**src/rtl/gpio_link_tx_if.sv**
```systemverilog
// Producer / far-end signal bundle for the GPIO link transmitter.
// The master side is the producer plus far end; the slave side is the transmitter.
interface gpio_link_tx_if #(
   parameter int DATA_W = 32,
   parameter int LANES  = 4
);
   logic              enable;
   logic [DATA_W-1:0] data_in;
   logic              data_rdy;
   logic              ready;
   logic [LANES-1:0]  gpio_data;
   logic              gpio_strobe;
   logic              gpio_frame;
   logic              gpio_ack;
   logic              done;
   logic              err;

   modport master (
      output enable, data_in, data_rdy, gpio_ack,
      input  ready, gpio_data, gpio_strobe, gpio_frame, done, err
   );

   modport slave (
      input  enable, data_in, data_rdy, gpio_ack,
      output ready, gpio_data, gpio_strobe, gpio_frame, done, err
   );
endinterface

```
**src/rtl/gpio_link_tx.sv**
```systemverilog
// Serialises one DATA_W word over LANES GPIO lines, LSB beat first, then waits
// for a synchronised acknowledge from the far end with a bounded timeout.
//
// state    | meaning
// IDLE     | waiting for data_rdy while enabled
// SEND     | shifting beats out, DIV cycles each, frame high
// WAIT_ACK | lanes quiet, waiting up to TIMEOUT cycles for synced ack
module gpio_link_tx #(
   parameter int DATA_W  = 32,
   parameter int LANES   = 4,
   parameter int DIV     = 4,
   parameter int TIMEOUT = 16
) (
   input logic           clock,
   input logic           reset,
   gpio_link_tx_if.slave bus
);
   localparam int BEATS = DATA_W / LANES;
   localparam int BW    = (BEATS > 1) ? $clog2(BEATS) : 1;
   localparam int CW    = $clog2(DIV);
   localparam int TW    = (TIMEOUT > 1) ? $clog2(TIMEOUT) : 1;

   typedef enum logic [1:0] {IDLE, SEND, WAIT_ACK} state_t;

   state_t            state;
   logic [DATA_W-1:0] shift;
   logic [DATA_W-1:0] shift_nx;
   logic [BW-1:0]     beat;
   logic [CW-1:0]     cyc_cnt;
   logic [TW-1:0]     tmr;
   logic              ack_s1;
   logic              ack_s2;
   logic [LANES-1:0]  data_r;
   logic              strobe_r;
   logic              frame_r;
   logic              done_r;
   logic              err_r;

   assign shift_nx        = shift >> LANES;
   assign bus.ready       = (state == IDLE) && bus.enable;
   assign bus.gpio_data   = data_r;
   assign bus.gpio_strobe = strobe_r;
   assign bus.gpio_frame  = frame_r;
   assign bus.done        = done_r;
   assign bus.err         = err_r;

   always_ff @(posedge clock) begin
      if (reset) begin
         state    <= IDLE;
         shift    <= '0;
         beat     <= '0;
         cyc_cnt  <= '0;
         tmr      <= '0;
         ack_s1   <= 1'b0;
         ack_s2   <= 1'b0;
         data_r   <= '0;
         strobe_r <= 1'b0;
         frame_r  <= 1'b0;
         done_r   <= 1'b0;
         err_r    <= 1'b0;
      end else begin
         ack_s1 <= bus.gpio_ack;
         ack_s2 <= ack_s1;
         done_r <= 1'b0;
         err_r  <= 1'b0;
         case (state)
            IDLE: begin
               if (bus.data_rdy && bus.enable) begin
                  shift    <= bus.data_in;
                  beat     <= '0;
                  cyc_cnt  <= '0;
                  data_r   <= bus.data_in[LANES-1:0];
                  strobe_r <= 1'b0;
                  frame_r  <= 1'b1;
                  state    <= SEND;
               end
            end
            SEND: begin
               if (!bus.enable) begin
                  state    <= IDLE;
                  shift    <= '0;
                  data_r   <= '0;
                  strobe_r <= 1'b0;
                  frame_r  <= 1'b0;
                  err_r    <= 1'b1;
               end else if (cyc_cnt == CW'(DIV - 1)) begin
                  cyc_cnt  <= '0;
                  strobe_r <= 1'b0;
                  if (beat == BW'(BEATS - 1)) begin
                     state   <= WAIT_ACK;
                     shift   <= '0;
                     data_r  <= '0;
                     frame_r <= 1'b0;
                     tmr     <= TW'(TIMEOUT - 1);
                  end else begin
                     beat   <= beat + 1'b1;
                     shift  <= shift_nx;
                     data_r <= shift_nx[LANES-1:0];
                  end
               end else begin
                  cyc_cnt  <= cyc_cnt + 1'b1;
                  // strobe covers the second half of every beat
                  strobe_r <= (cyc_cnt >= CW'(DIV / 2 - 1));
               end
            end
            WAIT_ACK: begin
               // ack wins over a simultaneous timeout
               if (!bus.enable) begin
                  err_r <= 1'b1;
                  state <= IDLE;
               end else if (ack_s2) begin
                  done_r <= 1'b1;
                  state  <= IDLE;
               end else if (tmr == '0) begin
                  err_r <= 1'b1;
                  state <= IDLE;
               end else begin
                  tmr <= tmr - 1'b1;
               end
            end
            default: state <= IDLE;
         endcase
      end
   end
endmodule

```
**src/flat_wrapper.sv**
```systemverilog
// flat-port wrapper written by rule: the top's interface ports become plain ports
module gpio_link_tx_flat 
#(
   parameter int DATA_W  = 32,
   parameter int LANES   = 4,
   parameter int DIV     = 4,
   parameter int TIMEOUT = 16
)
  (clock, reset, bus_enable, bus_data_in, bus_data_rdy, bus_gpio_ack, bus_ready, bus_gpio_data, bus_gpio_strobe, bus_gpio_frame, bus_done, bus_err);
  gpio_link_tx_if #(.DATA_W(DATA_W), .LANES(LANES)) bus_i ();
  input logic clock;
  input logic reset;
  input wire logic [$bits(bus_i.enable)-1:0] bus_enable;
  input wire logic [$bits(bus_i.data_in)-1:0] bus_data_in;
  input wire logic [$bits(bus_i.data_rdy)-1:0] bus_data_rdy;
  input wire logic [$bits(bus_i.gpio_ack)-1:0] bus_gpio_ack;
  output wire logic [$bits(bus_i.ready)-1:0] bus_ready;
  output wire logic [$bits(bus_i.gpio_data)-1:0] bus_gpio_data;
  output wire logic [$bits(bus_i.gpio_strobe)-1:0] bus_gpio_strobe;
  output wire logic [$bits(bus_i.gpio_frame)-1:0] bus_gpio_frame;
  output wire logic [$bits(bus_i.done)-1:0] bus_done;
  output wire logic [$bits(bus_i.err)-1:0] bus_err;
  assign bus_i.enable = bus_enable;
  assign bus_i.data_in = bus_data_in;
  assign bus_i.data_rdy = bus_data_rdy;
  assign bus_i.gpio_ack = bus_gpio_ack;
  assign bus_ready = bus_i.ready;
  assign bus_gpio_data = bus_i.gpio_data;
  assign bus_gpio_strobe = bus_i.gpio_strobe;
  assign bus_gpio_frame = bus_i.gpio_frame;
  assign bus_done = bus_i.done;
  assign bus_err = bus_i.err;
  gpio_link_tx #(.DATA_W(DATA_W), .LANES(LANES), .DIV(DIV), .TIMEOUT(TIMEOUT)) u_core (.clock(clock), .reset(reset), .bus(bus_i));
endmodule
```
**config.mk**
```make
export PLATFORM = asap7
export DESIGN_NAME = gpio_link_tx_flat
export DESIGN_NICKNAME = d
export VERILOG_FILES = /design/src/rtl/gpio_link_tx_if.sv /design/src/rtl/gpio_link_tx.sv /design/src/flat_wrapper.sv
export SDC_FILE = /design/constraint.sdc
export NUM_CORES = 1
export LEC_CHECK = 0
export ABC_AREA = 1
export ABC_CLOCK_PERIOD_IN_PS = 400
export BUFFER_PORTS_ARGS = -buffer_cell BUFx2_ASAP7_75t_R
export CAP_MARGIN = 20
export CELL_PAD_IN_SITES_DETAIL_PLACEMENT = 2
export CELL_PAD_IN_SITES_GLOBAL_PLACEMENT = 2
export CORE_MARGIN = 1
export CORE_UTILIZATION = 40
export CORNER = BC
export DETAILED_ROUTE_END_ITERATION = 10
export PLACE_DENSITY_LB_ADDON = 0.12
export SYNTH_ARGS = -nofsm -noshare
export SYNTH_HDL_FRONTEND = slang
export SYNTH_SLANG_ARGS = --single-unit
```
**constraint.sdc**
```tcl
# times in ps, capacitances in fF
create_clock -name clock -period 400 [get_ports clock]
set_input_delay 40 -clock clock [delete_from_list [all_inputs] [get_ports clock]]
set_output_delay 40 -clock clock [all_outputs]
set_load 3 [all_outputs]
```
==> impl_results.md, run 1 <==
* Status: completed
* Max Cap Viol at 0
* RSZ-0062 raised after global routing: no
* Most common cell after layout, fill and taps aside: BUFx2
* Cell Rows at 36
* Top Ports at 46
* Worst-skew pair later-pin latency at 42 ps
* Routed vias at 2,570
* Pin count of the biggest net entering global routing at 46
* Syn nets at 341
* Tot GR Track Use at 0.0706
* Cell Int Power at 0.307 mW
* DRC at 0
* Clk Tree Root Cell: BUFx2
* Per-cell routed wire length at 1.85 µm
* Ys Warns at 1
* Port Buffers at 45
* WHS at 6.28 ps
* Relative slew slack at 0.510
* Cts bufs inserted at 5
* Drt total wl at 760 µm
* CP startpoint: u_core.state[1]
* First-pass DRT Iterations at 2
* Worst-margin pin slew at 157 ps
* Die Span X at 11.9 µm
* Register-to-register path setup slack at 149 ps
* NetSw at 0.136 mW
* Worst reg2reg path startpoint: u_core.state[1]
* Vias per Instance at 6.27
* CTS tree: built
* Leakage at 24.1 nW
* Post-CTS setup buffer count at 0
* Placed cell count at 402
* DR WL M3 at 367 µm
* Setup TNS at 0 ps
* Switching share of power at 0.307
* Global-route wire length before repair at 1280 µm
* Share of layout cells above drive strength 1 at 0.281
* Synth top area share at 0.367
* Startpoint Class: register
* Area delta synth->final at 11.5%
* Clk_skew at 4.31 ps
* Seq pwr share at 0.488
* Data required time of the critical path at 431 ps
* Clk buf depth at 2
* Max Slew Vio Count at 0
* Finished Layout Cells at 410
* Min-delay worst type: input pin to register
* Combinational Power Share at 0.239
* Area contributors post-synth: DFFHQNx1, AOI21x1, NAND2x1
* Max VDD drop at 0.00228 V
* Maximum clock frequency at 3.98 GHz
* Biggest area consumer among synthesized cells: DFFHQNx1
* Dpl hpwl at 558 µm
* Synth Instances at 304
* # diodes at 0
* Endpoint type of the worst setup path: register
* Die Height at 11.9 µm
* Period Utilization, post-route at 0.628
* Hold_sp: bus_gpio_ack
* Arr. time, crit path at 282 ps
* Period minus WS final at 251 ps
* Post-cts resize count at 0
* CTS sink count at 49
* Most frequent cells in the layout: BUFx2, DFFHQNx1, NAND2x1, AOI21x1, AO21x1
* Grt ovf at 0
* Wl on M2 at 325 µm
* Seq/Total Area, Yosys at 0.367
* Clk slew on worst S/H paths at 34 ps
* Final Util at 0.455
* Final Hold Viols at 0
* Hold_buf cts at 0
* Detail Route M4 WL at 42 µm
* Vias in the first global route at 2,761
* Die area at 141 µm²
* Library cells used by synthesis at 26
* Final Setup Violations at 0
* CTS HTree Levels at 2
* PwrDens at 10,200 nW/µm²
* Initial core utilization at 0.408
* Post-DRT Antenna Nets at 0
* Synth Area per Inst at 0.128 µm²
* Setup CP Type: register to register
* Worst-path fanout max at 34
* Core Region at 95.5 µm²
* Clock power frac at 0.273
* Iter 0 DRT Violations at 67
* Synthesized flop and latch total at 49
* Nets at 374
* Synthesized area at 39.0 µm²
* Final RePlAce weighted congestion at 0.506
==> worst paths after layout <==
check	to	cells after the start
hold / removal	u_core.ack_s1	2
setup / recovery	u_core.shift[18]	7
setup reg to reg	u_core.shift[18]	7
hold reg to reg	u_core.ack_s2	1
==> final cells by class <==
type	count	area, µm²
clock inverter	1	0.0729
multi-input combinational	202	21.1
clock buffer	7	0.919
fill	644	52.1
timing repair buffer	47	3.46
tap	72	2.10
inverter	32	1.50
sequential	49	14.3
==> state kept, by name, indices dropped and copies added (netlist names) <==
name / flops
u_core.shift: 29
u_core.bus.err: 1
u_core.tmr: 4
u_core.bus.gpio_frame: 1
u_core.bus.done: 1
u_core.bus.gpio_strobe: 1
u_core.ack_s1: 1
u_core.ack_s2: 1
u_core.state: 2
u_core.bus.gpio_data: 3
u_core.cyc_cnt: 2
u_core.beat: 3
==> routing by layer <==
metal,part of all wire,vias to the layer above,track usage
M7,0,-,0
M3,0.48,71,0.142
M2,0.43,1400,0.163
M5,0.034,0,0.0184
M6,0,0,0
M4,0.055,30,0.0204
M1,-,1069,-
==> cell families (layout without fill, tap and decap cells) <==
group | after synthesis | in the layout | share of synthesized area
compound gates | 124 | 124 | 0.343
simple gates | 77 | 77 | 0.195
buf+inv | 53 | 87 | 0.0913
flops | 49 | 49 | 0.367
xor+xnor | 1 | 1 | 0.00412
==> power groups by stage <==
stage	registers [mW]	clock network (mW)	logic (mW)
final	0.216	0.121	0.106
after global routing	0.217	0.128	0.112
after CTS	0.216	0.124	0.107
after detailed placement	0.223	0	0.107
after global placement	0.223	0	0.106
after floorplan	0.221	0	0.0953
==> through the flow <==
step           worst slack, ps  cell area (µm²)  power [mW]
6_report                   149             43.5       0.443
3_5_place_dp               169             42.5       0.330
2_1_floorplan              215             39.0       0.317
4_1_cts                    164             43.5       0.447
5_1_grt                    147             43.5       0.457
3_3_place_gp               172             42.5       0.329
==> critical path, cell delays in order (launching register included) <==
cell,delay [ps]
DFFHQNx1,66
INVx3,13
NOR2x2,18
NAND2x2,11
OAI21x1,10
BUFx3,33
INVx4,46
AOI21x1,15
==> cell usage after synthesis <==
cell,number
AOI21x1,42
BUFx6f,1
INVx2,2
XOR2x2,1
AO21x1,33
AND3x1,3
NAND2x1,42
NAND2x2,3
INVx4,1
AND2x2,3
INVx1,28
NOR2x2,4
NOR2x1,13
DFFHQNx1,49
OR3x1,3
OA211x2,1
BUFx2,15
NOR3x1,1
NAND3x1,5
BUFx3,2
AOI22x1,8
BUFx4f,1
INVx3,1
OAI21x1,16
BUFx12f,2
OA21x2,24
Note: power is estimated with default switching activity, not from simulation.
==> inputs of run 2 (changes only) <==
- ABC_AREA: 1 -> 0
- ABC_CLOCK_PERIOD_IN_PS: 400 -> 260
- CORE_UTILIZATION: 40 -> 38
- clock period: 400 -> 260 ps (I/O delays scaled with it)
==> run 2 against run 1 <==
- critical path depth down 3
- critical endpoint is now u_core.shift[9]
- routed wire length up 7.5%
- worst hold slack worse by 5.8 ps
- sequential share of layout area down 0.55 points
- critical path type unchanged
- cell count down 4.1%
- via count up 7.5%
- global-route usage down 0.17 points
==> impl_results.md, run 2 <==
* Status: completed
* CTS sink count at 49 (unchanged)
* Synthesized flop and latch total at 49 (unchanged)
* Worst-skew pair later-pin latency at 44 ps (about the same)
* Final RePlAce weighted congestion at 0.514 (+1.5%)
* Vias in the first global route at 2,706 (-2.0%)
* Finished Cell Area at 44.2 µm² (+1.7%)
* Clk_skew at 4.34 ps (+0.0324 ps)
* Final Hold Viols at 0 (unchanged)
* Max FFs per register at 29 (unchanged)
* Setup CP Type: register to register
* Max Slew Vio Count at 0 (unchanged)
* Cts bufs inserted at 5 (unchanged)
* DRC at 0 (unchanged)
* Seq pwr share at 0.513 (+0.025)
* Clk Tree Root Cell: BUFx2
* Leakage at 23.3 nW (-3.4%)
* RSZ-0062 raised after global routing: no
* Clock power frac at 0.284 (+0.011)
* Ys flop type: DFFHQNx1
* Post-cts resize count at 0 (unchanged)
* Switching share of power at 0.278 (-0.0288)
* Area contributors post-synth: DFFHQNx1, AOI221x1, OA211x2
* Wl on M2 at 372 µm (+14%)
* Startpoint Class: register
* Per-cell routed wire length at 2.08 µm (+12%)
* Iter 0 DRT Violations at 114 (+70%)
* First-pass DRT Iterations at 4 (+2)
* Reg with most FFs: u_core.shift
* Worst-path fanout max at 31 (-8.8%)
* Synth Instances at 273 (-10%)
* Most common cell after layout, fill and taps aside: BUFx2
* Pin count of the biggest net entering global routing at 43 (-6.5%)
* Endpoint type of the worst setup path: register
* Tot GR Track Use at 0.0689 (-0.00169)
* Top Registers: u_core.shift: 29 flops, u_core.tmr: 4 flops
* Global-route wire length before repair at 1340 µm (+4.6%)
* Vias per Instance at 7.03 (+12%)
* Data required time of the critical path at 290 ps (-140 ps)
* Period minus WS final at 209 ps (-41.9 ps)
* Clk slew on worst S/H paths at 34 ps (about the same)
* Synthesized area at 38.6 µm² (-0.93%)
* Seq/Total Area, Yosys at 0.370 (+0.00346)
* Dpl hpwl at 555 µm (-0.56%)
* Syn nets at 310 (-9.1%)
* Die Height at 12.1 µm (+1.8%)
* Setup TNS at 0 ps (unchanged)
* Reg2reg path depth at 4 (-3)
* PwrDens at 14,400 nW/µm² (+41%)
* Relative slew slack at 0.746 (+0.235)
* Initial core utilization at 0.385 (-0.0232)
* Min-delay worst type: input pin to register
* Maximum clock frequency at 4.78 GHz (+20%)
* # diodes at 0 (unchanged)
* Post-Place Cell Area at 41.8 µm² (-1.7%)
* Ys Warns at 1 (unchanged)
* Max VDD drop at 0.00325 V (+43%)
* Worst-margin pin slew at 81.3 ps (-75.3 ps)
* Synth top area share at 0.370 (+0.00346)
* Nets at 356 (-4.8%)
* DR WL M3 at 370 µm (+0.82%)
* Top Ports at 46 (unchanged)
* Combinational Power Share at 0.203 (-0.036)
* CTS HTree Levels at 2 (unchanged)
* Hold Path Cell Cnt at 3 (+1)
* Most frequent cells in the layout: BUFx2, DFFHQNx1, OA211x2
* Cell Int Power at 0.459 mW (+49%)
* Cell Rows at 37 (+2.8%)
* NetSw at 0.177 mW (+30%)
* Port Buffers at 45 (unchanged)
* Drt total wl at 817 µm (+7.5%)
* Detail Route M4 WL at 42 µm (unchanged)
* Core Region at 100 µm² (+5.0%)
* Share of layout cells above drive strength 1 at 0.420 (+0.139)
* Arr. time, crit path at 239 ps (-42 ps)
* Area delta synth->final at 14.5%
* Clk buf depth at 2 (unchanged)
* Max Cap Viol at 0 (unchanged)
* Biggest area consumer among synthesized cells: DFFHQNx1
* WHS at 0.529 ps (-5.75 ps)
* Top cells by count, synth: DFFHQNx1, OA211x2, NAND2x1, AOI221x1, BUFx2
* Asr flop ratio synth at 0 (unchanged)
* Period Utilization, post-route at 0.804 (+0.177)
* Die Span X at 12.1 µm (+1.8%)
* Post-DRT Antenna Nets at 0 (unchanged)
* Routed vias at 2,763 (+7.5%)
* Final Setup Violations at 0 (unchanged)
* Library cells used by synthesis at 33 (+27%)
* CTS tree: built
* Synth Area per Inst at 0.141 µm² (+10%)
* Total power at 0.635 mW (+43%)
* Grt ovf at 0 (unchanged)
* Top-count cell post-synth: DFFHQNx1
* Die area at 146 µm² (+3.6%)
-- run 2: power by group through the flow --
stage | logic (mW) | clock network [mW] | registers [mW]
final | 0.129 | 0.181 | 0.326
after global placement | 0.123 | 0 | 0.336
after global routing | 0.136 | 0.192 | 0.327
after CTS | 0.126 | 0.183 | 0.326
after floorplan | 0.105 | 0 | 0.333
after detailed placement | 0.123 | 0 | 0.336
-- run 2: cell type report --
type / count / area (µm²)
clock buffers: 7 / 0.919
fillers: 614 / 56.1
inverters: 20 / 0.919
multi-input cells: 170 / 20.4
flip-flops and latches: 49 / 14.3
well taps: 74 / 2.16
repair buffers: 73 / 5.48
-- run 2: critical path, cell delays in order (launching register included) --
cell and delay [ps]:
DFFHQNx1 60, NOR3x1 18, OR4x2 64, OA211x2 38
AOI221x1 11
-- run 2: kinds of logic (layout without fill, tap and decap cells) --
family                    Yosys count  in the layout  synth area share
and+or+nand+nor                    84             84             0.204
DFF                                49             49             0.370
buffers and inverters              54            100             0.100
AOI/OAI and AO/OA                  85             85             0.321
xor gates and xnor gates            1              1           0.00415
-- run 2: path summary, 6_finish.rpt --
kind	start	endpoint	slack, ps
max	u_core.beat[0]	u_core.shift[9]	51
min	bus_data_in[3]	u_core.shift[3]	0.5
max reg2reg	u_core.beat[0]	u_core.shift[9]	51
min reg2reg	u_core.ack_s1	u_core.ack_s2	32
-- run 2: timing repair --
item,CTS,global route
setup endpoints to repair,0,0
endpoints found under the hold margin,8,13
setup buffers,0,0
hold buffers,8,13
-- run 2: per-layer routing --
| metal | global-route usage | share of wire |
|---|---|---|
| M7 | 0 | 0 |
| M6 | 0 | 0 |
| M5 | 0.0215 | 0.038 |
| M4 | 0.0168 | 0.051 |
| M3 | 0.126 | 0.45 |
| M2 | 0.173 | 0.46 |
-- run 2: per-stage QoR --
stage | setup slack, ps | std cells | utilization
after floorplan | 91.2 | 273 | -
after global placement | 60.1 | 365 | 0.416
after detailed placement | 58.5 | 365 | 0.416
after CTS | 51.1 | 380 | 0.431
after global routing | 42.2 | 393 | 0.441
final | 50.9 | 393 | 0.441
==> inputs of run 3 (changes only) <==
- ABC_CLOCK_PERIOD_IN_PS: 260 -> 200
- clock period: 260 -> 200 ps (I/O delays scaled with it)
==> run 3 against run 2 <==
- sequential power up 29%
- routed wire length up 9.7%
- clock-buffer cell count is the same
- first-iteration DRC count fell by 39%
- utilization up 2.6 points
- power grew 34%
- clock skew shrank 0.78 ps
- global-route usage increased by 0.73 points
- critical endpoint is now u_core.bus.gpio_data[1]
- largest power group unchanged
- highest routed layer unchanged
==> impl_results.md, run 3 (synthesis results as in run 2) <==
* Routing usage on M2 at 0.180 (+0.00645)
* NetSw at 0.242 mW (+37%)
* M4 usage at 0.0203 (+0.00351)
* Endpoint type of the worst setup path: register
* Setup TNS at 0 ps (unchanged)
* Period minus WS final at 193 ps (-15.9 ps)
* Period Utilization, post-route at 0.966 (+0.162)
* Data required time of the critical path at 231 ps (-59 ps)
* Drt total wl at 896 µm (+9.7%)
* Fillers at 656 (+6.8%)
* Leakage at 25.9 nW (+11%)
* Port Buffers at 45 (unchanged)
* Dpl hpwl at 576 µm (+3.7%)
* Post-DRT Antenna Nets at 0 (unchanged)
* Detail Route M4 WL at 47 µm (+12%)
* Per-cell routed wire length at 2.11 µm (+1.7%)
* Max Cap Viol at 0 (unchanged)
* Clk_skew at 3.56 ps (-0.776 ps)
* Most frequent cells in the layout: BUFx2, DFFHQNx1, OA211x2
* Arr. time, crit path at 224 ps (-15 ps)
* Worst-skew pair later-pin latency at 43 ps (about the same)
* Nets at 386 (+8.4%)
* Clock power frac at 0.289 (+0.005)
* WHS at 1.82 ps (+1.29 ps)
* Max FFs per register at 29 (unchanged)
* # diodes at 0 (unchanged)
* RSZ-0062 raised after global routing: no
* Relative slew slack at 0.787 (+0.0413)
* Top Registers: u_core.shift: 29 flops, u_core.tmr: 4 flops
* Status: completed
* DRC at 0 (unchanged)
* Routing usage on M3 at 0.148 (+0.0217)
* Switching share of power at 0.284 (+0.00627)
* Wl on M2 at 396 µm (+6.5%)
* Iter 0 DRT Violations at 69 (-39%)
* Max VDD drop at 0.00502 V (+54%)
* Combinational Power Share at 0.215 (+0.012)
* Global-route wire length before repair at 1450 µm (+8.6%)
* Reg with most FFs: u_core.shift
* Pin count of the biggest net entering global routing at 43 (unchanged)
* Clk buf depth at 2 (unchanged)
* Cell Rows at 37 (unchanged)
* Worst-path fanout max at 31 (unchanged)
* Max Slew Vio Count at 0 (unchanged)
* Tot GR Track Use at 0.0762 (+0.00729)
* Worst-margin pin slew at 68.1 ps (-13.2 ps)
* Die area at 146 µm² (unchanged)
* Worst path max stage delay at 58 ps (-6 ps)
* PwrDens at 18,200 nW/µm² (+27%)
* Startpoint Class: register
* Post-cts resize count at 0 (unchanged)
* CTS sink count at 49 (unchanged)
* First-pass DRT Iterations at 3 (-1)
* Maximum clock frequency at 5.18 GHz (+8.2%)
* CTS HTree Levels at 2 (unchanged)
* Area delta synth->final at 21.2%
* Final Hold Viols at 0 (unchanged)
* Min-delay worst type: input pin to register
* Most common cell after layout, fill and taps aside: BUFx2
* Die Span X at 12.1 µm (unchanged)
* Seq pwr share at 0.496 (-0.017)
* Cts bufs inserted at 5 (unchanged)
* Cell Int Power at 0.610 mW (+33%)
* Clk slew on worst S/H paths at 34 ps (about the same)
* Routed vias at 2,922 (+5.8%)
* Vias per Instance at 6.89 (-2.0%)
* CP top delay family: flip-flops
* Grt ovf at 0 (unchanged)
* Global routing's busiest layer: M2
* Setup CP Type: register to register
* Worst path slowest cell: DFFHQNx1
* Initial core utilization at 0.385 (unchanged)
* Final Setup Violations at 0 (unchanged)
* Share of layout cells above drive strength 1 at 0.471 (+0.0514)
* Top Ports at 46 (unchanged)
* Worst path cell trace: NOR3x1, OR4x2, BUFx6f, OA211x2, AOI221x1
* CTS tree: built
* Final RePlAce weighted congestion at 0.499 (-2.9%)
* Die Height at 12.1 µm (unchanged)
* Core Region at 100 µm² (unchanged)
* DR WL M3 at 422 µm (+14%)
* Clk Tree Root Cell: BUFx2
* Vias in the first global route at 2,930 (+8.3%)
* Critical path buffers and inverters at 1 (+1)
## run 3: cell types whose count changed in the layout (fill, tap and decap cells not counted), sizes merged
| cell | previous run | this run |
|---|---|---|
| INV | 20 | 21 |
| BUF | 80 | 110 |
## run 3: worst reg2reg max path, stage delays in order (launching register included)
cell and delay [ps]:
DFFHQNx1 58, NOR3x1 19, OR4x2 34, BUFx6f 19
OA211x2 41, AOI221x1 11
## run 3: cell type report
class,instances,area (µm²),area share
tap,74,2.16,0.0461
inverter,20,0.919,0.0196
multi-input combinational,170,20.4,0.437
clock buffer,7,0.919,0.0196
sequential,49,14.3,0.305
clock inverter,1,0.0729,0.00156
timing repair buffer,103,8.00,0.171
## run 3: what timing repair did
action / 4_1_cts / 5_1_grt
setup buffers: 0 / 0
hold endpoints to repair: 35 / 0
hold buffers: 40 / 0
## run 3: path summary, 6_finish.rpt
kind | startpoint | endpoint | slack [ps] | cells after the start
setup / recovery | u_core.beat[1] | u_core.bus.gpio_data[1] | 7 | 5
hold / removal | bus_enable | u_core.bus.done | 2 | 2
setup reg to reg | u_core.beat[1] | u_core.bus.gpio_data[1] | 7 | 5
hold reg to reg | u_core.ack_s1 | u_core.ack_s2 | 33 | 1
## run 3: metrics by stage
step	setup slack, ps	utilization	instance area [µm²]	total power [mW]	cells
finish	6.76	0.466	46.8	0.852	424
global route	3.30	0.466	46.8	0.877	424
CTS	10.5	0.466	46.8	0.859	424
detailed placement	19.3	0.427	42.9	0.603	376
global placement	19.5	0.427	42.9	0.602	376
floorplan	31.2	-	38.6	0.570	273
## run 3: metal layers
metal	part of all wire	vias up
M7	0	-
M6	0	0
M5	0.033	0
M4	0.052	28
M3	0.47	107
M2	0.44	1631
M1	-	1156
## run 3: power groups by stage
stage / Clock (mW) / Combinational (mW) / Sequential (mW)
floorplan: 0 / 0.137 / 0.433
global placement: 0 / 0.166 / 0.436
detailed placement: 0 / 0.167 / 0.436
CTS: 0.252 / 0.185 / 0.422
global route: 0.260 / 0.193 / 0.424
finish: 0.246 / 0.184 / 0.422
